The PDK used here is IHP SG13G2 with a modified .lib file: the timing, capacitance and power values were changed, while the .lef, .gds and wire RC files are unchanged. All results below are for the modified .lib, and differ from what the original PDK gives.

===== src/rtl/spi_resp_pkg.sv =====
// Shared opcodes and FSM state encoding for the SPI memory responder.
package spi_resp_pkg;

    localparam logic [7:0] CMD_READ  = 8'h03;
    localparam logic [7:0] CMD_WRITE = 8'h02;

    typedef enum logic [2:0] {
        IDLE,
        CMD,
        ADDR,
        READ,
        WRITE,
        IGNORE
    } state_t;

endpackage


===== src/rtl/spi_edge_sync.sv =====
// Two-flop synchroniser per bit followed by a registered-history edge detector.
// Flops reset to 0, so a line already low at reset release produces no fall pulse.
module spi_edge_sync #(
    parameter int WIDTH = 1
) (
    input  logic             clk,
    input  logic             rst,
    input  logic [WIDTH-1:0] din,
    output logic [WIDTH-1:0] rise,
    output logic [WIDTH-1:0] fall
);

    logic [WIDTH-1:0] meta;
    logic [WIDTH-1:0] sync;
    logic [WIDTH-1:0] prev;

    always_ff @(posedge clk or posedge rst) begin
        if (rst) begin
            meta <= '0;
            sync <= '0;
            prev <= '0;
        end else begin
            meta <= din;
            sync <= meta;
            prev <= sync;
        end
    end

    assign rise = sync & ~prev;
    assign fall = ~sync & prev;

endmodule


===== src/rtl/spi_mem_responder.sv =====
// SPI mode-0 slave byte memory with parallel preload port and address auto-increment.
// Define SPI_RESP_STATS_EN to enable the completed-transaction counter on txn_count.
module spi_mem_responder
    import spi_resp_pkg::*;
#(
    parameter int DEPTH  = 16,
    parameter int ADDR_W = $clog2(DEPTH)
) (
    input  logic              clk,
    input  logic              rst,
    input  logic              sclk,
    input  logic              cs,
    input  logic              mosi,
    output logic              miso,
    input  logic              ld_we,
    input  logic [ADDR_W-1:0] ld_addr,
    input  logic [7:0]        ld_data,
    output logic              busy,
    output logic              done,
    output logic [7:0]        txn_count
);

    state_t state, state_nxt;

    logic [1:0] es_rise, es_fall;
    logic       sclk_rise, sclk_fall, cs_rise, cs_fall;
    logic       mosi_meta, mosi_s;

    logic [2:0]             bit_cnt;
    logic [2:0]             tx_cnt;
    logic [6:0]             rx_sh;
    logic [7:0]             tx_sh;
    logic [7:0]             rx_byte;
    logic [ADDR_W-1:0]      addr;
    logic [ADDR_W-1:0]      addr_inc;
    logic                   is_read;
    logic                   byte_done;
    logic [DEPTH-1:0][7:0]  mem;

    spi_edge_sync #(.WIDTH(2)) u_edge (
        .clk  (clk),
        .rst  (rst),
        .din  ({cs, sclk}),
        .rise (es_rise),
        .fall (es_fall)
    );

    assign sclk_rise = es_rise[0];
    assign sclk_fall = es_fall[0];
    assign cs_rise   = es_rise[1];
    assign cs_fall   = es_fall[1];

    // mosi only needs the synchroniser; its delay matches the sclk path
    always_ff @(posedge clk or posedge rst) begin
        if (rst) begin
            mosi_meta <= 1'b0;
            mosi_s    <= 1'b0;
        end else begin
            mosi_meta <= mosi;
            mosi_s    <= mosi_meta;
        end
    end

    assign rx_byte   = {rx_sh, mosi_s};
    assign byte_done = sclk_rise && (bit_cnt == 3'd7);
    assign addr_inc  = addr + ADDR_W'(1);
    assign busy      = (state != IDLE);

    always_ff @(posedge clk or posedge rst) begin
        if (rst) state <= IDLE;
        else     state <= state_nxt;
    end

    always_comb begin
        state_nxt = state;
        if (cs_rise) begin
            state_nxt = IDLE;
        end else begin
            case (state)
                IDLE: if (cs_fall) state_nxt = CMD;
                CMD: if (byte_done)
                    state_nxt = (rx_byte == CMD_READ || rx_byte == CMD_WRITE) ? ADDR : IGNORE;
                ADDR: if (byte_done) state_nxt = is_read ? READ : WRITE;
                default: ;
            endcase
        end
    end

    always_ff @(posedge clk or posedge rst) begin
        if (rst) begin
            miso    <= 1'b0;
            done    <= 1'b0;
            bit_cnt <= '0;
            tx_cnt  <= '0;
            rx_sh   <= '0;
            tx_sh   <= '0;
            addr    <= '0;
            is_read <= 1'b0;
        end else begin
            done <= 1'b0;
            if (cs_rise) begin
                done    <= (state != IDLE);
                miso    <= 1'b0;
                bit_cnt <= '0;
                tx_cnt  <= '0;
            end else begin
                if (cs_fall) begin
                    bit_cnt <= '0;
                    tx_cnt  <= '0;
                    rx_sh   <= '0;
                end else if (sclk_rise && state != IDLE && state != IGNORE) begin
                    rx_sh   <= rx_byte[6:0];
                    bit_cnt <= bit_cnt + 3'd1;
                end

                case (state)
                    CMD: if (byte_done) is_read <= (rx_byte == CMD_READ);
                    ADDR: if (byte_done) begin
                        addr   <= rx_byte[ADDR_W-1:0];
                        tx_sh  <= mem[rx_byte[ADDR_W-1:0]];
                        tx_cnt <= '0;
                    end
                    READ: if (sclk_fall) begin
                        miso   <= tx_sh[7];
                        tx_cnt <= tx_cnt + 3'd1;
                        // bit 0 just went out: fetch the next byte so streaming has no gap
                        if (tx_cnt == 3'd7) begin
                            addr  <= addr_inc;
                            tx_sh <= mem[addr_inc];
                        end else begin
                            tx_sh <= {tx_sh[6:0], 1'b0};
                        end
                    end
                    WRITE: if (byte_done) addr <= addr_inc;
                    default: ;
                endcase

                if (state != READ) miso <= 1'b0;
            end
        end
    end

    // Array is not reset; writes are blocked while rst is held
    always_ff @(posedge clk) begin
        if (!rst) begin
            if (state == WRITE && byte_done && !cs_rise)
                mem[addr] <= rx_byte;
            else if (ld_we && state == IDLE)
                mem[ld_addr] <= ld_data;
        end
    end

`ifdef SPI_RESP_STATS_EN
    logic       data_seen;
    logic [7:0] txn_q;

    always_ff @(posedge clk or posedge rst) begin
        if (rst) begin
            data_seen <= 1'b0;
            txn_q     <= '0;
        end else if (cs_fall) begin
            data_seen <= 1'b0;
        end else if (cs_rise) begin
            if (data_seen && (state == READ || state == WRITE))
                txn_q <= txn_q + 8'd1;
            data_seen <= 1'b0;
        end else if (byte_done && (state == READ || state == WRITE)) begin
            data_seen <= 1'b1;
        end
    end

    assign txn_count = txn_q;
`else
    assign txn_count = 8'd0;
`endif

endmodule

===== config.mk =====
export PLATFORM = ihp-sg13g2
export DESIGN_NAME = spi_mem_responder
export DESIGN_NICKNAME = d
export VERILOG_FILES = /design/src/rtl/spi_resp_pkg.sv /design/src/rtl/spi_edge_sync.sv /design/src/rtl/spi_mem_responder.sv
export SDC_FILE = /design/constraint.sdc
export NUM_CORES = 1
export LEC_CHECK = 0
export ABC_AREA = 1
export BUFFER_PORTS_ARGS = -buffer_cell sg13g2_buf_2
export CELL_PAD_IN_SITES_DETAIL_PLACEMENT = 0
export CELL_PAD_IN_SITES_GLOBAL_PLACEMENT = 1
export CORE_MARGIN = 30
export CORE_UTILIZATION = 49
export DETAILED_ROUTE_END_ITERATION = 8
export LIB_FILES = /design/modified/sg13g2_stdcell_typ_1p20V_25C.lib
export PLACE_DENSITY_LB_ADDON = 0.25
export RECOVER_POWER = 25
export SYNTH_ARGS = -nofsm -noshare
export SYNTH_HDL_FRONTEND = slang
export SYNTH_SLANG_ARGS = --single-unit

===== constraint.sdc =====
create_clock -name clk -period 2 [get_ports clk]
set_clock_uncertainty 0.15 [all_clocks]
set_input_delay 0.4 -clock clk [delete_from_list [all_inputs] [get_ports clk]]
set_output_delay 0.4 -clock clk [all_outputs]
set_load 0.05 [all_outputs]

===== ihp-sg13g2_excerpts/config.mk =====
# Excerpt of ihp-sg13g2/config.mk
# A value set with ?= is a default, which the design's own settings replace.
export DONT_USE_CELLS += \
sg13g2_lgcp_1 \
sg13g2_sighold \
sg13g2_slgcp_1 \
sg13g2_dfrbp_2
export IO_PLACER_V ?= Metal2
export IO_PLACER_H ?= Metal3
export MIN_ROUTING_LAYER    ?= Metal2
export MAX_ROUTING_LAYER    ?= Metal5

===== ihp-sg13g2_excerpts/tech.lef =====
# Excerpt of ihp-sg13g2/lef/sg13g2_tech.lef
LAYER Metal2
  TYPE ROUTING ;
  DIRECTION VERTICAL ;
  PITCH 0.48 ;
  WIDTH 0.20 ;
END Metal2
LAYER Metal3
  TYPE ROUTING ;
  DIRECTION HORIZONTAL ;
  PITCH 0.42 ;
  WIDTH 0.20 ;
END Metal3
LAYER Metal4
  TYPE ROUTING ;
  DIRECTION VERTICAL ;
  PITCH 0.48 ;
  WIDTH 0.20 ;
END Metal4
LAYER Metal5
  TYPE ROUTING ;
  DIRECTION HORIZONTAL ;
  PITCH 0.42 ;
  WIDTH 0.20 ;
END Metal5
# Excerpt of ihp-sg13g2/lef/sg13g2_stdcell.lef
SITE CoreSite
  CLASS CORE ;
  SIZE 0.48 BY 3.78 ;
END CoreSite

===== ihp-sg13g2_excerpts/setRC.tcl =====
# Excerpt of ihp-sg13g2/setRC.tcl
# kohm/um and pF/um, for estimates until the routed wires are extracted.
set_layer_rc -layer Metal2 -resistance 2.53519E-03 -capacitance 1.69121E-04
set_layer_rc -layer Metal3 -resistance 1.54329E-03 -capacitance 1.82832E-04
set_layer_rc -layer Metal4 -resistance 6.31424E-04 -capacitance 1.66454E-04
set_layer_rc -layer Metal5 -resistance 6.84051E-04 -capacitance 8.57431E-05
set_wire_rc -signal -resistance 2.07259E-03 -capacitance 1.73072E-04
set_wire_rc -clock -resistance 2.48603E-03 -capacitance 1.44812E-04

===== ihp-sg13g2_excerpts/modified/cells.lib =====
/* modified .lib: these are not the original PDK's values */
/* Excerpt of the modified library that the flow read. Cells: for some kinds of gate, the type with
   the most total area after synthesis (run 1). It also covers part of the worst setup path after
   layout (run 1). Delay tables are given for some arcs of that path, cut to the rows and columns
   near its slews and loads. The other tables are samples, cut to their first index points.
   Everything else is left out. */
/* /design/modified/sg13g2_stdcell_typ_1p20V_25C.lib (modified) */
library (sg13g2_stdcell_typ_1p20V_25C) {
  delay_model : table_lookup;
  capacitive_load_unit (1,pf);
  leakage_power_unit : "1pW";
  time_unit : "1ns";
  voltage_unit : "1V";
  input_threshold_pct_fall : 50;
  input_threshold_pct_rise : 50;
  nom_voltage : 1.2;
  output_threshold_pct_fall : 50;
  output_threshold_pct_rise : 50;
  slew_lower_threshold_pct_fall : 20;
  slew_lower_threshold_pct_rise : 20;
  slew_upper_threshold_pct_fall : 80;
  slew_upper_threshold_pct_rise : 80;
  power_lut_template (POWER_7x7ds1) {
    variable_1 : input_transition_time;
    variable_2 : total_output_net_capacitance;
  }
  lu_table_template (TIMING_DELAY_7x7ds1) {
    variable_1 : input_net_transition;
    variable_2 : total_output_net_capacitance;
  }
  power_lut_template (passive_POWER_7x1ds1) {
    variable_1 : input_transition_time;
  }
  cell (sg13g2_a21oi_1) {
    area : 9.072;
    cell_leakage_power : 106.464;
    pin (Y) {
      direction : "output";
      function : "!((A1*A2)+B1)";
      timing () {
        related_pin : "A1";
        timing_sense : negative_unate;
        timing_type : combinational;
        cell_rise (TIMING_DELAY_7x7ds1) {
          index_1 ("0.0186, 0.0966, 0.174");
          index_2 ("0.001, 0.0234, 0.039");
          values ( \
            "0.0445647, 0.169768, 0.255299", \
            "0.0690154, 0.200604, 0.286538", \
            "0.0823998, 0.226529, 0.313557" \
          );
        }
      }
    }
    pin (A1) {
      direction : "input";
      capacitance : 0.00253169;
    }
    pin (A2) {
      direction : "input";
      capacitance : 0.00256157;
    }
    pin (B1) {
      direction : "input";
      capacitance : 0.00241776;
    }
  }
  cell (sg13g2_and2_1) {
    area : 9.072;
    cell_leakage_power : 172.013;
    pin (X) {
      direction : "output";
      function : "(A*B)";
      timing () {
        related_pin : "A";
        timing_sense : positive_unate;
        timing_type : combinational;
        cell_rise (TIMING_DELAY_7x7ds1) {
          index_1 ("0.0186, 0.0966");
          index_2 ("0.001, 0.0234, 0.039");
          values ( \
            "0.051712, 0.105364, 0.139452", \
            "0.07682, 0.131231, 0.16526" \
          );
        }
      }
    }
    pin (A) {
      direction : "input";
      capacitance : 0.00292394;
    }
    pin (B) {
      direction : "input";
      capacitance : 0.00291654;
    }
  }
  cell (sg13g2_buf_2) {
    area : 9.072;
    pin (X) {
      direction : "output";
      function : "A";
      timing () {
        related_pin : "A";
        timing_sense : positive_unate;
        timing_type : combinational;
        cell_fall (TIMING_DELAY_7x7ds1) {
          index_1 ("0.0186, 0.0966, 0.174");
          index_2 ("0.001, 0.0468");
          values ( \
            "0.0738677, 0.148307", \
            "0.117768, 0.19378", \
            "0.14663, 0.224947" \
          );
        }
      }
    }
    pin (A) {
      direction : "input";
      capacitance : 0.00227876;
    }
  }
  cell (sg13g2_buf_8) {
    area : 23.5872;
    cell_leakage_power : 692.69;
    pin (X) {
      direction : "output";
      function : "A";
    }
    pin (A) {
      direction : "input";
      capacitance : 0.00745223;
    }
  }
  cell (sg13g2_dfrbpq_1) {
    area : 48.9888;
    cell_leakage_power : 444.149;
    pin (Q) {
      direction : "output";
      function : "IQ";
      timing () {
        related_pin : "CLK";
        timing_sense : non_unate;
        timing_type : rising_edge;
        cell_rise (TIMING_DELAY_7x7ds1) {
          index_1 ("0.0186, 0.0966, 0.174");
          index_2 ("0.001, 0.0234");
          values ( \
            "0.204769, 0.290238", \
            "0.253987, 0.34021", \
            "0.287613, 0.373677" \
          );
        }
      }
    }
    pin (CLK) {
      direction : "input";
      capacitance : 0.00329592;
      internal_power () {
        rise_power (passive_POWER_7x1ds1) {
          index_1 ("0.0186, 0.0966, 0.174");
          values ( \
            "0.0177853, 0.0171634, 0.0172059" \
          );
        }
      }
    }
    pin (D) {
      direction : "input";
      capacitance : 0.00168935;
    }
    pin (RESET_B) {
      direction : "input";
      capacitance : 0.00605313;
    }
    ff (IQ,IQN) {
      clear : "RESET_B'";
      clocked_on : "CLK";
      next_state : "D";
    }
  }
  cell (sg13g2_inv_1) {
    area : 5.4432;
    cell_leakage_power : 68.0435;
    pin (Y) {
      direction : "output";
      function : "!(A)";
    }
    pin (A) {
      direction : "input";
      capacitance : 0.00289612;
    }
  }
  cell (sg13g2_inv_4) {
    area : 10.8864;
    pin (Y) {
      direction : "output";
      function : "!(A)";
      timing () {
        related_pin : "A";
        timing_sense : negative_unate;
        timing_type : combinational;
        cell_rise (TIMING_DELAY_7x7ds1) {
          index_1 ("0.0186, 0.0966");
          index_2 ("0.001, 0.0936, 0.156");
          values ( \
            "0.0153732, 0.0776568, 0.117591", \
            "0.0285807, 0.116678, 0.158157" \
          );
        }
      }
    }
    pin (A) {
      direction : "input";
      capacitance : 0.0113333;
    }
  }
  cell (sg13g2_nand2_1) {
    area : 7.2576;
    cell_leakage_power : 84.4954;
    pin (Y) {
      direction : "output";
      function : "!(A*B)";
      internal_power () {
        related_pin : "B";
        rise_power (POWER_7x7ds1) {
          index_1 ("0.0186, 0.0966");
          index_2 ("0.001, 0.0234");
          values ( \
            "0.00308822, 0.0033218", \
            "0.00284671, 0.00310629" \
          );
        }
      }
    }
    pin (A) {
      direction : "input";
      capacitance : 0.00271277;
    }
    pin (B) {
      direction : "input";
      capacitance : 0.00279943;
    }
  }
  cell (sg13g2_nand2_2) {
    area : 10.8864;
    pin (Y) {
      direction : "output";
      function : "!(A*B)";
      timing () {
        related_pin : "B";
        timing_sense : negative_unate;
        timing_type : combinational;
        cell_fall (TIMING_DELAY_7x7ds1) {
          index_1 ("0.0186, 0.0966");
          index_2 ("0.001, 0.0468, 0.078");
          values ( \
            "0.0258256, 0.102552, 0.153751", \
            "0.0441637, 0.131018, 0.182768" \
          );
        }
      }
    }
    pin (A) {
      direction : "input";
      capacitance : 0.00525612;
    }
    pin (B) {
      direction : "input";
      capacitance : 0.00537034;
    }
  }
  cell (sg13g2_nor2_1) {
    area : 7.2576;
    cell_leakage_power : 120.239;
    pin (Y) {
      direction : "output";
      function : "!(A+B)";
      internal_power () {
        related_pin : "B";
        rise_power (POWER_7x7ds1) {
          index_1 ("0.0186, 0.0966");
          index_2 ("0.001, 0.0234, 0.039");
          values ( \
            "0.00326349, 0.00387389, 0.00387755", \
            "0.00314161, 0.00350383, 0.00355572" \
          );
        }
      }
    }
    pin (A) {
      direction : "input";
      capacitance : 0.00255417;
    }
    pin (B) {
      direction : "input";
      capacitance : 0.00245201;
    }
  }
  cell (sg13g2_nor2_2) {
    area : 10.8864;
    pin (Y) {
      direction : "output";
      function : "!(A+B)";
      timing () {
        related_pin : "B";
        timing_sense : negative_unate;
        timing_type : combinational;
        cell_rise (TIMING_DELAY_7x7ds1) {
          index_1 ("0.0186, 0.0966");
          index_2 ("0.001, 0.0234");
          values ( \
            "0.0264018, 0.0844196", \
            "0.0438472, 0.113256" \
          );
        }
      }
    }
    pin (A) {
      direction : "input";
      capacitance : 0.00487479;
    }
    pin (B) {
      direction : "input";
      capacitance : 0.00470763;
    }
  }
  cell (sg13g2_o21ai_1) {
    area : 9.072;
    cell_leakage_power : 119.042;
    pin (Y) {
      direction : "output";
      function : "!((A1+A2)*B1)";
      timing () {
        related_pin : "A1";
        timing_sense : negative_unate;
        timing_type : combinational;
        cell_rise (TIMING_DELAY_7x7ds1) {
          index_1 ("0.0186, 0.0966");
          index_2 ("0.001, 0.0234");
          values ( \
            "0.090236, 0.301896", \
            "0.12872, 0.345643" \
          );
        }
      }
    }
    pin (A1) {
      direction : "input";
      capacitance : 0.00286582;
    }
    pin (A2) {
      direction : "input";
      capacitance : 0.00283951;
    }
    pin (B1) {
      direction : "input";
      capacitance : 0.00272819;
    }
  }
  cell (sg13g2_or2_1) {
    area : 9.072;
    cell_leakage_power : 109.15;
    pin (X) {
      direction : "output";
      function : "(A+B)";
      timing () {
        related_pin : "A";
        timing_sense : positive_unate;
        timing_type : combinational;
        cell_rise (TIMING_DELAY_7x7ds1) {
          index_1 ("0.0186, 0.0966, 0.174");
          index_2 ("0.001, 0.0234");
          values ( \
            "0.052421, 0.113777", \
            "0.0869833, 0.148826", \
            "0.109272, 0.171924" \
          );
        }
      }
    }
    pin (A) {
      direction : "input";
      capacitance : 0.00241938;
    }
    pin (B) {
      direction : "input";
      capacitance : 0.00225118;
    }
  }
  cell (sg13g2_tiehi) {
    area : 7.2576;
    cell_leakage_power : 59.2274;
    pin (L_HI) {
      direction : "output";
      function : "1";
    }
  }
  cell (sg13g2_xnor2_1) {
    area : 14.5152;
    cell_leakage_power : 159.709;
    pin (Y) {
      direction : "output";
      function : "!(A^B)";
      timing () {
        related_pin : "A";
        timing_sense : non_unate;
        timing_type : combinational;
        cell_rise (TIMING_DELAY_7x7ds1) {
          index_1 ("0.0186, 0.0966");
          index_2 ("0.001, 0.0234, 0.039");
          values ( \
            "0.0467806, 0.160317, 0.237658", \
            "0.0704665, 0.187981, 0.265636" \
          );
        }
      }
    }
    pin (A) {
      direction : "input";
      capacitance : 0.00460987;
    }
    pin (B) {
      direction : "input";
      capacitance : 0.00417241;
    }
  }
}

Results with the modified .lib:
; After elaboration in Yosys (flattened, before gate mapping)
; Cells that the tools add are included.
[word_totals]
reg_bits = 167
in_bits = 18
out_inout_bits = 11
[op_classes]
mux = 43
magnitude_cmp = 6
n_eq_ne = 17
bitwise_logic = 6
add_sub_neg = 3
n_reduce_logical = 27
[ops]
columns = op, count
row1 = 128-bit bitwise mux, 2
row2 = 128-bit two-way mux, 2
row3 = 8-bit binary-select mux with 4-bit select, 2
row4 = 8-bit demux with 4-bit select, 2
row5 = 8-bit two-way mux, 7
row6 = 3-bit two-way mux, 13
row7 = "4-bit by 5-bit less-than comparator with 1-bit output, second input constant", 4
row8 = "8-bit by 2-bit equality test with 1-bit output, second input constant", 2
row9 = 4-bit two-way mux, 4
row10 = 8-bit case mux with 2 select lines, 1
row11 = 3-bit nonzero test, 5
row12 = 7-bit two-way mux, 2
row13 = "3-bit inequality test, second input constant", 4
row14 = 4-bit case mux with 3 select lines, 1
row15 = "3-bit equality test, second input constant", 3
row16 = 3-bit case mux with 3 select lines, 1
row17 = "4-bit by 1-bit greater-or-equal comparator with 1-bit output, second input constant", 2
row18 = 1-bit logical AND, 8
row19 = "2-bit inequality test, second input constant", 4
row20 = 4-bit AND reduction, 2
row21 = "3-bit by 1-bit adder with 3-bit output, second input constant", 2
row22 = "3-bit by 2-bit equality test with 1-bit output, second input constant", 2
row23 = 3-bit case mux with 2 select lines, 1
row24 = 2-bit AND reduction, 3
row25 = 14 further kinds, 23

; Depth between registers and ports, before layout
; Gate-level depths: netlist (run 1).
[depth]
depth_word = 7
mapped_depth = 16
depth_no_buf = 12

; Modules after synthesis
; From an unflattened synthesis (run 1), not the netlist that was laid out.
[hier_totals]
hier_cells = 2021
hier_area_um2 = 23614.3
[by_module_without_submodules]
columns = module, instances, cells_per_inst, area_each_um2, seq_area_each_um2
row1 = spi_mem_responder, 1, 2006, 23242.4, 7887.2
row2 = spi_edge_sync, 1, 15, 372.0, 293.9

; Least setup slack after synthesis (run 1)
; OpenSTA, ideal clock, no wires.
[synth_path]
path_kind = register to register
from = register state[0]
to = register mem[100] in the netlist's numbering
t_arrival_ns = 1.191
setup_ns = 0.150
n_path_buf = 5
synth_period_minus_slack_ns = 1.490
slack_ns = 0.510
t_required_ns = 1.700
stages_incl_launch_ff = 15
cell_sequence = dfrbpq_1 > buf_16 > inv_8 > nand3_1 > buf_4 > nor2b_1 > inv_1 > a21oi_1 > buf_8 > buf_8 > nand2_1 > buf_4 > inv_4 > nand2_2 > nand2_2
[synth_between]
elab_chain_len = 5
elab_cells_between_ends = 8
cone_classes = 1 x eq/ne / 1 x mux / 6 x reduce/logical
[synth_lines]
columns = item, line
row1 = start: declaration, spi_mem_responder.sv:23  ; state_t state, state_nxt;
row2 = start signal: assignment, spi_mem_responder.sv:71  ; else state <= state_nxt;
row3 = 3-bit equality test, spi_mem_responder.sv:146  ; if (state == WRITE && byte_done && !cs_rise)
row4 = 1-bit logical AND (2 in a row), spi_mem_responder.sv:146
row5 = 2-bit nonzero test (no line), --
row6 = 2-bit AND reduction (no line), --
row7 = end signal: indexed assignment, spi_mem_responder.sv:147  ; mem[addr] <= rx_byte;
row8 = end signal: indexed assignment, spi_mem_responder.sv:149  ; mem[ld_addr] <= ld_data;
row9 = end: declaration, spi_mem_responder.sv:38  ; logic [DEPTH-1:0][7:0] mem;
; Parallel ways exist; a longest one is shown, timed or not.
; A chain may end at the register's enable or synchronous reset.

; Worst setup path in the final report (run 1)
[layout_path]
from = register bit_cnt[0]
to = register mem[115] in the netlist's numbering
[layout_between]
elab_chain_len = 6
elab_cells_between_ends = 7
cone_classes = 1 x eq/ne / 1 x mux / 5 x reduce/logical
[layout_lines]
columns = item, line
row1 = start: declaration, spi_mem_responder.sv:29  ; logic [2:0] bit_cnt;
row2 = start signal: assignment, spi_mem_responder.sv:113  ; bit_cnt <= bit_cnt + 3'd1;
row3 = 3-bit equality test *, spi_mem_responder.sv:65  ; assign byte_done = sclk_rise && (bit_cnt == 3'd7);
row4 = 1-bit logical AND *, spi_mem_responder.sv:65
row5 = 1-bit logical AND * (2 in a row), spi_mem_responder.sv:146
row6 = 2-bit nonzero test (no line), --
row7 = 2-bit AND reduction (no line), --
; Mark *: on every way between the ends. The rest lies on a longest branch, timed or not.

; Use of the excerpt's cells after synthesis (run 1)
[synth_cell_usage]
columns = cell_type, count, area_um2
row1 = dfrbpq_1, 167, 8181.1
row2 = nand2_1, 998, 7243.1
row3 = nand2_2, 100, 1088.6
row4 = nor2_1, 122, 885.4
row5 = buf_8, 30, 707.6
row6 = inv_1, 80, 435.5
row7 = buf_2, 47, 426.4
row8 = nor2_2, 19, 206.8
row9 = a21oi_1, 19, 172.4
row10 = o21ai_1, 19, 172.4
row11 = inv_4, 9, 98.0
row12 = xnor2_1, 2, 29.0
row13 = and2_1, 3, 27.2
row14 = or2_1, 1, 9.1
row15 = tiehi, 1, 7.3
row16 = types not in the excerpt (17), 432, 4149.5
row17 = total, 2049, 23839.4

; Slew, load and delay along the final worst setup path (run 1)
; Loads are pin plus wire capacitance. Wire resistance can move a delay away from a plain table lookup.
[layout_path_start]
path_kind = register to register
launch_clock_arrival_ns = 0.4458
[layout_arcs]
columns = cell_type, arc, edge_in_out, wire_delay_in_ns, in_slew_ns, load_pF, arc_delay_ns, t_out_ns
row1 = dfrbpq_1, CLK->Q, rise->rise, 0.0000, 0.0346, 0.0132, 0.2615, 0.7073
row2 = nand2_2, A->Y, rise->fall, 0.0001, 0.0816, 0.0086, 0.0494, 0.7567
row3 = nor2_2, B->Y, fall->rise, 0.0001, 0.0363, 0.0070, 0.0465, 0.8033
row4 = nand3_1, A->Y, rise->fall, 0.0000, 0.0408, 0.0209, 0.1346, 0.9379
row5 = buf_2, A->X, fall->fall, 0.0002, 0.1476, 0.0124, 0.1560, 1.0942
row6 = inv_4, A->Y, fall->rise, 0.0001, 0.0428, 0.0173, 0.0318, 1.1261
row7 = nand2_2, A->Y, rise->fall, 0.0001, 0.0261, 0.0119, 0.0417, 1.1679
row8 = buf_1, A->X, fall->fall, 0.0001, 0.0382, 0.0230, 0.1394, 1.3074
row9 = nor2_2, A->Y, fall->rise, 0.0006, 0.0947, 0.0550, 0.1934, 1.5013
row10 = nand3_1, A->Y, rise->fall, 0.0012, 0.2046, 0.0144, 0.1490, 1.6515
row11 = nand2_1, A->Y, fall->rise, 0.0003, 0.1259, 0.0032, 0.0438, 1.6957
row12 = nand2_1, A->Y, rise->fall, 0.0000, 0.0337, 0.0175, 0.0820, 1.7777
row13 = buf_2, A->X, fall->fall, 0.0001, 0.0916, 0.0263, 0.1567, 1.9346
row14 = nand2_1, A->Y, fall->rise, 0.0003, 0.0645, 0.0070, 0.0429, 1.9777
row15 = nand2_2, B->Y, rise->fall, 0.0001, 0.0469, 0.0038, 0.0374, 2.0152
[layout_path_end]
t_arrival_ns = 2.0152
t_required_ns = 2.1479
slack_ns = 0.1327

Results with the modified .lib:
==> impl_metrics.py, run 1 <==
metrics = {
    "run_status": {
        "status": "finished with violations",
        "failed_checks": "fanout limit",
    },
    "drt": {
        "drt-initial-drc-count": 828,
        "detail-route-antenna-nets": 0,
        "first_pass_detailed_route_iteration_total": 7,
        "drcViolationCount": 0,
        "metal4RoutedLength_um": 3530,
        "vias": 12991,
        "routed_wire_length_per_instance_um": 27.4,
        "drt-vias-per-instance": 5.75,
        "metal2_length_um": 29500,
        "dr_wl_metal3_um": 28700,
        "drt_wl_total_um": 61900,
    },
    "power": {
        "sw_frac_of_total_pct": 19.6,
        "cellPowerDensity_nw_per_um2": 750,
        "comb_power_share_pct": 20.8,
        "p_leak_nw": 1530,
        "p_total_mw": 19.4,
        "power.sequential.fraction_pct": 48.6,
        "internal_power_mw": 15.6,
        "net-switching-power_mw": 3.80,
        "power_frac_clock_pct": 30.7,
        "irDropWorstVdd_v": 0.0574,
    },
    "yosys": {
        "yosys_register_bits": 167,
        "synth.cells.most_frequent": "sg13g2_nand2_1, sg13g2_dfrbpq_1, sg13g2_nand3_1",
        "synth_largest_area_cell": "sg13g2_dfrbpq_1",
        "ys_seq_area_share_pct": 34.3,
        "post_synth_xor_area_fraction_pct": 0.122,
        "synth.top_cells.by_area": "sg13g2_dfrbpq_1, sg13g2_nand2_1, sg13g2_nand3_1, sg13g2_nand2b_1, sg13g2_nand2_2",
        "synth_flop_cell": "sg13g2_dfrbpq_1",
        "synth_compound_area_share_pct": 1.88,
        "number_of_different_library_cells_in_the_post_synthesis_netlist": 32,
        "synthesis.area_per_instance_um2": 11.6,
        "synth_warnings": 1,
        "yosysTopAreaCellShare_pct": 34.3,
        "synth-simple-area-share_pct": 52.0,
        "multiplexer_fraction_of_the_synthesized_cell_area_pct": 0,
        "synth.most_common_cell": "sg13g2_nand2_1",
        "syn_area_um2": 23800,
        "syn-instance-count": 2049,
        "combinational_family_with_the_most_area_after_synthesis": "simple AND/OR/NAND/NOR gates",
    },
    "grt": {
        "antenna_violations_before_repair": 0,
        "grt_pass1_wl_um": 91600,
        "grt_start_max_net_pins": 17,
        "grt_overflow_total": 0,
        "groute.usage.overall_pct": 10.4,
        "via_count_of_the_first_global_routing_pass": 12722,
    },
    "cells_and_area": {
        "post-route-util_pct": 53.4,
        "syn_to_final_growth_pct": 8.25,
        "fraction_of_final_layout_cells_sized_beyond_drive_strength_1_pct": 11.1,
        "antennaDiodeCount": 0,
        "fin_nets": 2273,
        "layout.filler_cells": 2986,
    },
    "sta": {
        "max_freq_mhz": 536,
        "pins_over_their_fanout_limit": 1,
        "tightestPinTransition_ps": 479,
        "grt_setup_unrepaired": "true",
        "slew_hr_pct": 80.9,
        "final-hold-violation-count": 0,
        "period_needed_ps": 1870,
        "finalWorstSetupSlack_ps": 133,
        "number_of_slew_limit_violations_in_the_final_report": 0,
        "layout_worst_path_cycle_share_pct": 93.4,
        "setup-violations-final": 0,
    },
    "setup_path": {
        "critPathLaunchType": "flip-flop",
        "critical_path.slowest_cell": "sg13g2_dfrbpq_1",
        "cpPeakStageDelay_ps": 260,
        "worstSetupEndpointType": "flip-flop",
        "startpoint_of_the_most_critical_setup_path": "bit_cnt[0]",
        "crit_fanout": 8,
        "r2r_setup_slack_ps": 130,
        "cp_cell_sequence": "nand2_2 -> nor2_2 -> nand3_1 -> buf_2 -> inv_4 -> nand2_2 -> buf_1 -> nor2_2 -> nand3_1 -> nand2_1 -> nand2_1 -> buf_2 -> nand2_1 -> nand2_2",
        "cp_data_arrival_time_ps": 2020,
        "critical_path_class": "flip-flop to flip-flop",
        "worstReg2RegStart": "bit_cnt[0]",
        "critical_path_required_ps": 2150,
    },
    "cts": {
        "tritoncts": "built",
        "insertion_delay_ps": 450,
        "number_of_buffers_created_by_cts": 49,
        "ctsLongestPathBuffers": 3,
        "clock_tree.root_cell": "sg13g2_buf_8",
        "cts-htree-levels": 5,
        "clk_slew_on_worst_s_h_paths_ps": 30,
        "cts_sinks": 167,
    },
    "floorplan": {
        "io_pins": 29,
        "die_height_um": 281,
        "num_rows": 58,
        "core_area_um2": 48300,
        "taps": 0,
        "initial_utilization_pct": 49.4,
        "design.die.area_um2": 78700,
        "fp.dieW_um": 281,
    },
    "place": {
        "place_ws_ps": 50.4,
        "place.gp.congestion": 0.560,
        "dp.final_hpwl_um": 48800,
        "port_buffers": 20,
    },
    "hold_path": {
        "min-delay-path-class": "input pin to flip-flop",
        "hold_path.startpoint": "ld_data[5]",
    },
    "flow_run": {
        "number_of_max_cap_violations": 0,
    },
}
==> per-layer routing <==
metal / vias to the layer above / part of all wire (%) / track usage (%)
Metal5: - / 0.16 / 0
Metal4: 13 / 5.7 / 0.575
Metal3: 453 / 46 / 17.3
Metal2: 5924 / 48 / 24.3
Metal1: 6601 / - / -
==> cells by family (layout without fill, tap and decap cells) <==
family / Yosys count / after routing
flip-flops: 167 / 167
other: 2 / 136
AO/OA/AOI/OAI: 46 / 46
XOR/XNOR: 2 / 2
AND/OR/NAND/NOR: 1565 / 1565
buffers and inverters: 267 / 344
==> path summary, 6_finish.rpt <==
check / end / cells after the start
min: mem[77] / 5
max in group asynchronous: u_edge.meta[1] / 4
max reg2reg: mem[115] / 14
min in group asynchronous: addr[3] / 2
min reg2reg: u_edge.sync[0] / 0
max: mem[115] / 14
==> cell usage in the layout, fill, tap and decap left out, types with 18 or more instances in the layout <==
| master | Yosys | final |
|---|---|---|
| sg13g2_a21oi_1 | 19 | 18 |
| sg13g2_buf_1 | 49 | 141 |
| sg13g2_buf_2 | 47 | 41 |
| sg13g2_buf_8 | 30 | 34 |
| sg13g2_dfrbpq_1 | 167 | 167 |
| sg13g2_inv_1 | 80 | 80 |
| sg13g2_nand2_1 | 998 | 998 |
| sg13g2_nand2_2 | 100 | 100 |
| sg13g2_nand2b_1 | 131 | 131 |
| sg13g2_nand3_1 | 154 | 154 |
| sg13g2_nor2_1 | 122 | 113 |
| sg13g2_nor2_2 | 19 | 28 |
| sg13g2_nor2b_1 | 24 | 24 |
| sg13g2_o21ai_1 | 19 | 19 |
| sg13g2_tiehi | 1 | 128 |
==> worst max-delay path, delay by kind of cell, from the launching register on <==
| family | cells | cell delay (ps) |
|---|---|---|
| DFF | 1 | 260 |
| buffers and inverters | 4 | 490 |
| and+or+nand+nor | 10 | 810 |
==> area by class of cell <==
class                      count  area (µm²)  share of cell area [%]
clock buffer                  56        1610                    6.22
inverter                     100         624                    2.42
multi-input combinational   1613       12900                    50.0
sequential                   167        8180                    31.7
tie                          136         987                    3.82
timing repair buffer         188        1500                    5.80
==> power groups by stage <==
stage,Clock [mW],Combinational (mW),Sequential (mW)
after floorplan,0,3.36,9.19
after global placement,0,3.89,9.47
after detailed placement,0,3.91,9.47
after CTS,5.97,3.93,9.39
after global routing,6.12,4.36,9.46
final,5.94,4.02,9.40
==> through the flow <==
stage | cell area (µm²) | hold WS [ps] | setup TNS [ps] | cells
CTS | 25700 | 65.2 | 0 | 2255
finish | 25800 | 93.5 | 0 | 2260
global route | 25800 | 74.1 | -22.8 | 2260
global placement | 24000 | 105 | 0 | 2196
floorplan | 24800 | 93.8 | 0 | 2183
detailed placement | 24000 | 94.7 | 0 | 2196
==> timing repair <==
item                       CTS  global route
resized for setup            0            19
hold buffers                 3             0
hold endpoints to repair     3             0
setup buffers                0             5
setup endpoints to repair    0            98
==> sequential cells by signal, summed over array words and instances, names as in the netlist, 2 cells and up <==
name	cells
addr	4
u_edge.sync	2
mem	128
rx_sh	7
u_edge.meta	2
tx_cnt	3
u_edge.prev	2
tx_sh	8
state	3
bit_cnt	3
Note: power is estimated with default switching activity, not from simulation.
==> run 2, diff against run 1 <==
- SYNTH_HIERARCHICAL: unset -> 1
Results with the modified .lib:
==> run 2 against run 1 <==
Effect of this change: the flow still finishes with violations (fanout limit); sequential share of layout area rose by 0.21 points; core utilization is essentially flat; synthesized area fell by 0.94%; register-to-register slack is essentially flat; critical path type unchanged; highest routed layer unchanged; synthesized cell count shrank 1.4%; first-iteration DRC count rose by 7.4%; routed wire length is essentially flat; fmax is 0.13% higher; sequential power decreased by 2.7%; worst hold slack improved by 13 ps.
==> impl_metrics.py, run 2 <==
metrics = {
    "run_status": {
        "status": "finished with violations",
        "failed_checks": "fanout limit",
    },
    "place": {
        "place.gp.congestion": 0.535,
        "placedCellCount": 2178,
        "port_buffers": 20,
        "dp.final_hpwl_um": 48800,
        "dpl-instance-area_um2": 24000,
    },
    "yosys": {
        "number_of_different_library_cells_in_the_post_synthesis_netlist": 29,
        "synth.cells.most_frequent": "sg13g2_nand2_1, sg13g2_dfrbpq_1, sg13g2_nand3_1",
        "synthesis.area_per_instance_um2": 11.7,
        "yosys_register_bits": 167,
        "syn-instance-count": 2021,
        "synth_warnings": 4,
        "synth_flop_cell": "sg13g2_dfrbpq_1",
        "synth.most_common_cell": "sg13g2_nand2_1",
        "ys_seq_area_share_pct": 34.6,
        "syn_area_um2": 23600,
        "synth_largest_area_cell": "sg13g2_dfrbpq_1",
        "synth.top_cells.by_area": "sg13g2_dfrbpq_1, sg13g2_nand2_1, sg13g2_nand2_2, sg13g2_nand3_1, sg13g2_nand2b_1",
        "yosysTopAreaCellShare_pct": 34.6,
    },
    "drt": {
        "detail-route-antenna-nets": 0,
        "first_pass_detailed_route_iteration_total": 5,
        "routed_wire_length_per_instance_um": 27.7,
        "drcViolationCount": 0,
        "drt-initial-drc-count": 889,
        "drt_wl_total_um": 61900,
        "drt-vias-per-instance": 5.84,
        "vias": 13068,
    },
    "cells_and_area": {
        "antennaDiodeCount": 0,
        "final_cells": 2237,
        "most-common-layout-cells": "sg13g2_nand2_1, sg13g2_dfrbpq_1, sg13g2_buf_1",
        "fin_nets": 2250,
        "syn_to_final_growth_pct": 8.57,
        "reg_top3": "mem (128), tx_sh (8), rx_sh (7)",
        "mostFrequentLayoutCell": "sg13g2_nand2_1",
        "design_area_um2": 25600,
        "reg_with_most_ffs": "mem",
        "fraction_of_final_layout_cells_sized_beyond_drive_strength_1_pct": 11.8,
        "largest_reg_flops": 128,
        "layout.filler_cells": 2959,
    },
    "cts": {
        "clk_slew_on_worst_s_h_paths_ps": 40,
        "cts_sinks": 167,
        "post_cts.repair.setup_buffers": 0,
        "tritoncts": "built",
        "cts-htree-levels": 5,
        "number_of_buffers_created_by_cts": 49,
        "insertion_delay_ps": 450,
        "ctsLongestPathBuffers": 3,
        "clock_tree.root_cell": "sg13g2_buf_8",
    },
    "grt": {
        "groute.usage.overall_pct": 10.5,
        "via_count_of_the_first_global_routing_pass": 12338,
        "grt_start_max_net_pins": 17,
        "antenna_violations_before_repair": 0,
        "grt_overflow_total": 0,
        "grt_pass1_wl_um": 91200,
    },
    "hold_path": {
        "hold_path.startpoint": "ld_data[4]",
        "holdPathEnd": "mem[108]",
        "hold_path_depth": 5,
        "min-delay-path-class": "input pin to flip-flop",
    },
    "setup_path": {
        "critical_path_required_ps": 2160,
        "timing.reg2reg.worst_path_depth": 10,
        "critPathLaunchType": "flip-flop",
        "crit_fanout": 8,
        "cp_data_arrival_time_ps": 2020,
        "worstSetupEndpointType": "flip-flop",
        "r2r_setup_slack_ps": 140,
        "critical_path_class": "flip-flop to flip-flop",
        "worstReg2RegStart": "u_edge/sync[1]",
        "r2r-end": "mem[21]",
    },
    "floorplan": {
        "die_height_um": 280,
        "design.die.area_um2": 78100,
        "fp.dieW_um": 280,
        "taps": 0,
        "initial_utilization_pct": 49.2,
        "num_rows": 58,
        "io_pins": 29,
        "core_area_um2": 48000,
    },
    "sta": {
        "slew_hr_pct": 81.8,
        "period_needed_ps": 1860,
        "setup-violations-final": 0,
        "max_freq_mhz": 536,
        "setup_total_negative_slack_ps": 0,
        "grt_setup_unrepaired": "false",
        "layout_worst_path_cycle_share_pct": 93.2,
        "pins_over_their_fanout_limit": 1,
        "number_of_slew_limit_violations_in_the_final_report": 0,
        "hold_slack_ps": 106,
        "final-hold-violation-count": 0,
        "tightestPinTransition_ps": 456,
    },
    "power": {
        "p_leak_nw": 1520,
        "irDropWorstVdd_v": 0.0490,
        "p_total_mw": 19.2,
        "cellPowerDensity_nw_per_um2": 749,
    },
    "flow_run": {
        "number_of_max_cap_violations": 0,
    },
}
-- run 2: cell types whose count changed in the layout (fill, tap and decap cells not counted), sizes merged, moves of 3 or more --
cell and delta:
inv +18, a21o -3, nor3 +8, nand2 -9, nand3 -17, nand2b -13, nor2b -10, buf -7
a21oi +9, nor2 -3
-- run 2: area by class of cell --
cell class	count	area, µm²	area share, %
tie	136	987	3.85
multi-input combinational	1579	12600	49.3
sequential	167	8180	31.9
timing repair buffer	181	1410	5.50
inverter	118	811	3.16
clock buffer	56	1610	6.26
-- run 2: cells by family (layout without fill, tap and decap cells) --
logic type | after synthesis | count (layout) | share of synthesized area, %
AOI/OAI and AO/OA | 53 | 53 | 2.09
xor gates and xnor gates | 1 | 1 | 0.0615
buffers and inverters | 273 | 355 | 11.8
DFF | 167 | 167 | 34.6
other | 2 | 136 | 0.0615
and+or+nand+nor | 1525 | 1525 | 51.4
-- run 2: worst max-delay path by stage --
stage,slack [ps],cells after the start,from,to
finish,140,10,u_edge/sync[1],mem[21]
floorplan,180,10,rst,mem[104]
CTS,40,11,u_edge/sync[0],mem[62]
global placement,140,11,u_edge/sync[0],mem[62]
detailed placement,60,11,u_edge/sync[0],mem[62]
global route,7,11,u_edge/sync[0],mem[29]
-- run 2: through the flow --
stage	worst slack [ps]	utilization, %
detailed placement	56.0	50.0
global placement	135	50.0
global route	6.91	53.4
floorplan	179	-
finish	135	53.4
CTS	35.2	53.4
-- run 2: timing repair --
| item | CTS | global route |
|---|---|---|
| resized for setup | 0 | 4 |
| setup endpoints to repair | 0 | 44 |
| hold endpoints to repair | 3 | 0 |
| hold buffers | 3 | 0 |
-- run 2: metal layers --
layer / global-route usage, % / up-vias / wire length [µm]
Metal3: 16.3 / 611 / 27000
Metal5: 0 / - / 154
Metal2: 26.0 / 5928 / 30000
Metal1: - / 6516 / -
Metal4: 0.509 / 13 / 4770
-- run 2: worst max-delay path: stages (launching register included) --
cell             delay [ps]
sg13g2_dfrbpq_1         270
sg13g2_inv_2             40
sg13g2_nor2_1           180
sg13g2_nor3_2           120
sg13g2_buf_2            190
sg13g2_nor2b_1          180
sg13g2_buf_1            390
sg13g2_nand2_1           80
sg13g2_nand2_1           50
sg13g2_nand2_2           40
sg13g2_nand2_2           30
-- run 2: power breakdown --
group          switching [mW]  internal [mW]  total (mW)
Clock                    1.24           4.71        5.95
Sequential              0.437           8.71        9.15
Combinational            2.25           1.84        4.09
==> run 3, diff against run 2 <==
- ABC_AREA: 1 -> 0
- CORE_UTILIZATION: 49 -> 51
Results with the modified .lib:
==> run 3 against run 2 <==
Effect of this change: the run still ends with fanout limit unresolved; synthesized area is 10% lower; count of clock-buffer cells in the layout is the same; register-to-register slack about the same; critical path type unchanged; sequential power grew 8.7%; highest routed layer unchanged; worst setup slack lost 1.8 ps.
==> impl_metrics.py, run 3 <==
metrics = {
    "run_status": {
        "status": "finished with violations",
        "failed_checks": "fanout limit",
    },
    "yosys": {
        "number_of_different_library_cells_in_the_post_synthesis_netlist": 34,
        "synth_flop_cell": "sg13g2_dfrbpq_1",
        "synthesis.area_per_instance_um2": 15.4,
        "syn-instance-count": 1378,
        "yosys_register_bits": 167,
        "synth.most_common_cell": "sg13g2_dfrbpq_1",
        "synth_warnings": 4,
        "yosysTopAreaCellShare_pct": 38.5,
        "ys_seq_area_share_pct": 38.5,
        "synth.cells.most_frequent": "sg13g2_dfrbpq_1, sg13g2_o21ai_1, sg13g2_a21oi_1",
        "syn_area_um2": 21300,
        "synth_largest_area_cell": "sg13g2_dfrbpq_1",
        "synth.top_cells.by_area": "sg13g2_dfrbpq_1, sg13g2_mux4_1, sg13g2_a21o_1, sg13g2_a22oi_1, sg13g2_o21ai_1",
    },
    "power": {
        "power_frac_clock_pct": 28.9,
        "sw_frac_of_total_pct": 17.5,
        "comb_power_share_pct": 22.3,
        "cellPowerDensity_nw_per_um2": 838,
        "p_total_mw": 20.4,
        "internal_power_mw": 16.8,
        "irDropWorstVdd_v": 0.0241,
        "p_leak_nw": 1160,
        "net-switching-power_mw": 3.57,
        "power.sequential.fraction_pct": 48.8,
    },
    "grt": {
        "grt_overflow_total": 0,
        "groute.usage.overall_pct": 10.2,
        "grt_pass1_wl_um": 81600,
        "antenna_violations_before_repair": 0,
        "via_count_of_the_first_global_routing_pass": 11325,
        "grt_start_max_net_pins": 17,
    },
    "setup_path": {
        "worstReg2RegStart": "addr[0]",
        "critPathMostFrequentCell": "sg13g2_buf_1",
        "critical_path_required_ps": 2120,
        "cp_cell_sequence": "buf_1 -> buf_1 -> nand2b_1 -> nor2_1 -> nor4_1 -> a221oi_1 -> a22oi_1",
        "cp_data_arrival_time_ps": 1990,
        "critPathLaunchType": "flip-flop",
        "crit_fanout": 7,
        "r2r-end": "tx_sh[5]",
        "critical_path.slowest_cell": "sg13g2_buf_1",
        "startpoint_of_the_most_critical_setup_path": "addr[0]",
        "cpPeakStageDelay_ps": 380,
        "worstSetupEndpointType": "flip-flop",
        "critical_path_class": "flip-flop to flip-flop",
        "timing.reg2reg.worst_path_depth": 7,
        "r2r_setup_slack_ps": 130,
    },
    "sta": {
        "period_needed_ps": 1870,
        "setup-violations-final": 0,
        "final-hold-violation-count": 0,
        "setup_total_negative_slack_ps": 0,
        "tightestPinTransition_ps": 403,
        "grt_setup_unrepaired": "false",
        "max_freq_mhz": 536,
        "slew_hr_pct": 83.9,
        "layout_worst_path_cycle_share_pct": 93.3,
        "number_of_slew_limit_violations_in_the_final_report": 0,
        "pins_over_their_fanout_limit": 1,
    },
    "cells_and_area": {
        "fraction_of_final_layout_cells_sized_beyond_drive_strength_1_pct": 7.95,
        "largest_reg_flops": 128,
        "reg_top3": "mem (128), tx_sh (8), rx_sh (7)",
        "most-common-layout-cells": "sg13g2_buf_1, sg13g2_dfrbpq_1, sg13g2_o21ai_1",
        "syn_to_final_growth_pct": 14.6,
        "reg_with_most_ffs": "mem",
        "mostFrequentLayoutCell": "sg13g2_buf_1",
        "antennaDiodeCount": 0,
        "fin_nets": 1674,
    },
    "place": {
        "place.gp.congestion": 0.502,
        "port_buffers": 20,
        "dp.final_hpwl_um": 43200,
    },
    "cts": {
        "clock_tree.root_cell": "sg13g2_buf_8",
        "ctsLongestPathBuffers": 3,
        "clk_slew_on_worst_s_h_paths_ps": 40,
        "insertion_delay_ps": 450,
        "number_of_buffers_created_by_cts": 49,
        "cts_sinks": 167,
        "cts-htree-levels": 5,
        "tritoncts": "built",
    },
    "floorplan": {
        "io_pins": 29,
        "num_rows": 53,
        "fp.dieW_um": 264,
        "die_height_um": 264,
        "core_area_um2": 40800,
        "design.die.area_um2": 69800,
        "taps": 0,
        "initial_utilization_pct": 52.1,
    },
    "hold_path": {
        "min-delay-path-class": "flip-flop to flip-flop",
        "holdPathEnd": "u_edge/sync[1]",
        "hold_path.startpoint": "u_edge/meta[1]",
        "hold_path_depth": 0,
    },
    "drt": {
        "metal4RoutedLength_um": 3520,
        "detail-route-antenna-nets": 0,
        "metal2_length_um": 25400,
        "vias": 11361,
        "routed_wire_length_per_instance_um": 32.8,
        "dr_wl_metal3_um": 25400,
        "drt_wl_total_um": 54500,
        "drt-vias-per-instance": 6.84,
        "drt-initial-drc-count": 852,
        "drcViolationCount": 0,
        "first_pass_detailed_route_iteration_total": 5,
    },
    "flow_run": {
        "number_of_max_cap_violations": 0,
    },
}
[run 3: kinds of logic (layout without fill, tap and decap cells)]
family | after synthesis | count (layout) | share of synthesized area, %
AOI/OAI and AO/OA | 488 | 488 | 23.9
muxes | 83 | 83 | 11.4
DFF | 167 | 167 | 38.5
and+or+nand+nor | 344 | 344 | 15.0
buffers and inverters | 288 | 437 | 10.6
other | 2 | 136 | 0.0683
xor gates and xnor gates | 6 | 6 | 0.410
[run 3: area by class of cell]
class                           count  area [µm²]
Multi-Input combinational cell    921       10800
Sequential cell                   167        8180
Inverter                          110         599
Clock buffer                       56        1610
Fill cell                        2231       16400
Timing Repair Buffer              271        2140
Tie cell                          136         987
[run 3: power by group through the flow]
stage	clock network [mW]	registers (mW)	logic (mW)
floorplan	0	9.70	3.68
global placement	0	9.99	4.39
detailed placement	0	10.0	4.44
CTS	5.91	9.94	4.47
global route	6.07	10.0	4.84
finish	5.89	9.95	4.56
[run 3: stage by stage]
step	cell area [µm²]	instances	setup slack (ps)	hold slack, ps	util [%]
finish	24300	1661	133	99.9	59.7
global route	24300	1661	0.0759	84.1	59.7
CTS	24200	1657	20.6	87.5	59.4
detailed placement	22600	1598	17.1	103	55.4
global placement	22600	1598	27.3	98.3	55.4
floorplan	22200	1512	212	93.8	-
[run 3: how the worst max path moves through the flow]
| stage | endpoint | slack (ps) |
|---|---|---|
| after floorplan | addr[0] | 210 |
| after global placement | mem[87] | 30 |
| after detailed placement | mem[87] | 20 |
| after CTS | mem[113] | 20 |
| after global routing | tx_sh[4] | 0.08 |
| final | tx_sh[5] | 130 |
[run 3: critical path, delay by kind of cell (launching register included)]
family	cells	cell delay, ps
compound gates	2	220
buf+inv	2	610
flops	1	360
simple gates	3	360
[run 3: what timing repair did]
action | in CTS | in global routing
pin swaps | 1 | 9
hold buffers | 3 | 0
setup endpoints to repair | 3 | 128
setup buffers | 0 | 4
hold endpoints to repair | 3 | 0
resized for setup | 1 | 24
[run 3: per-layer routing]
metal | vias up | GRT usage (%) | share of wire, %
Metal5 | - | 0 | 0.33
Metal3 | 452 | 17.2 | 47
Metal4 | 20 | 0.645 | 6.5
Metal1 | 5541 | - | -
Metal2 | 5348 | 23.8 | 47
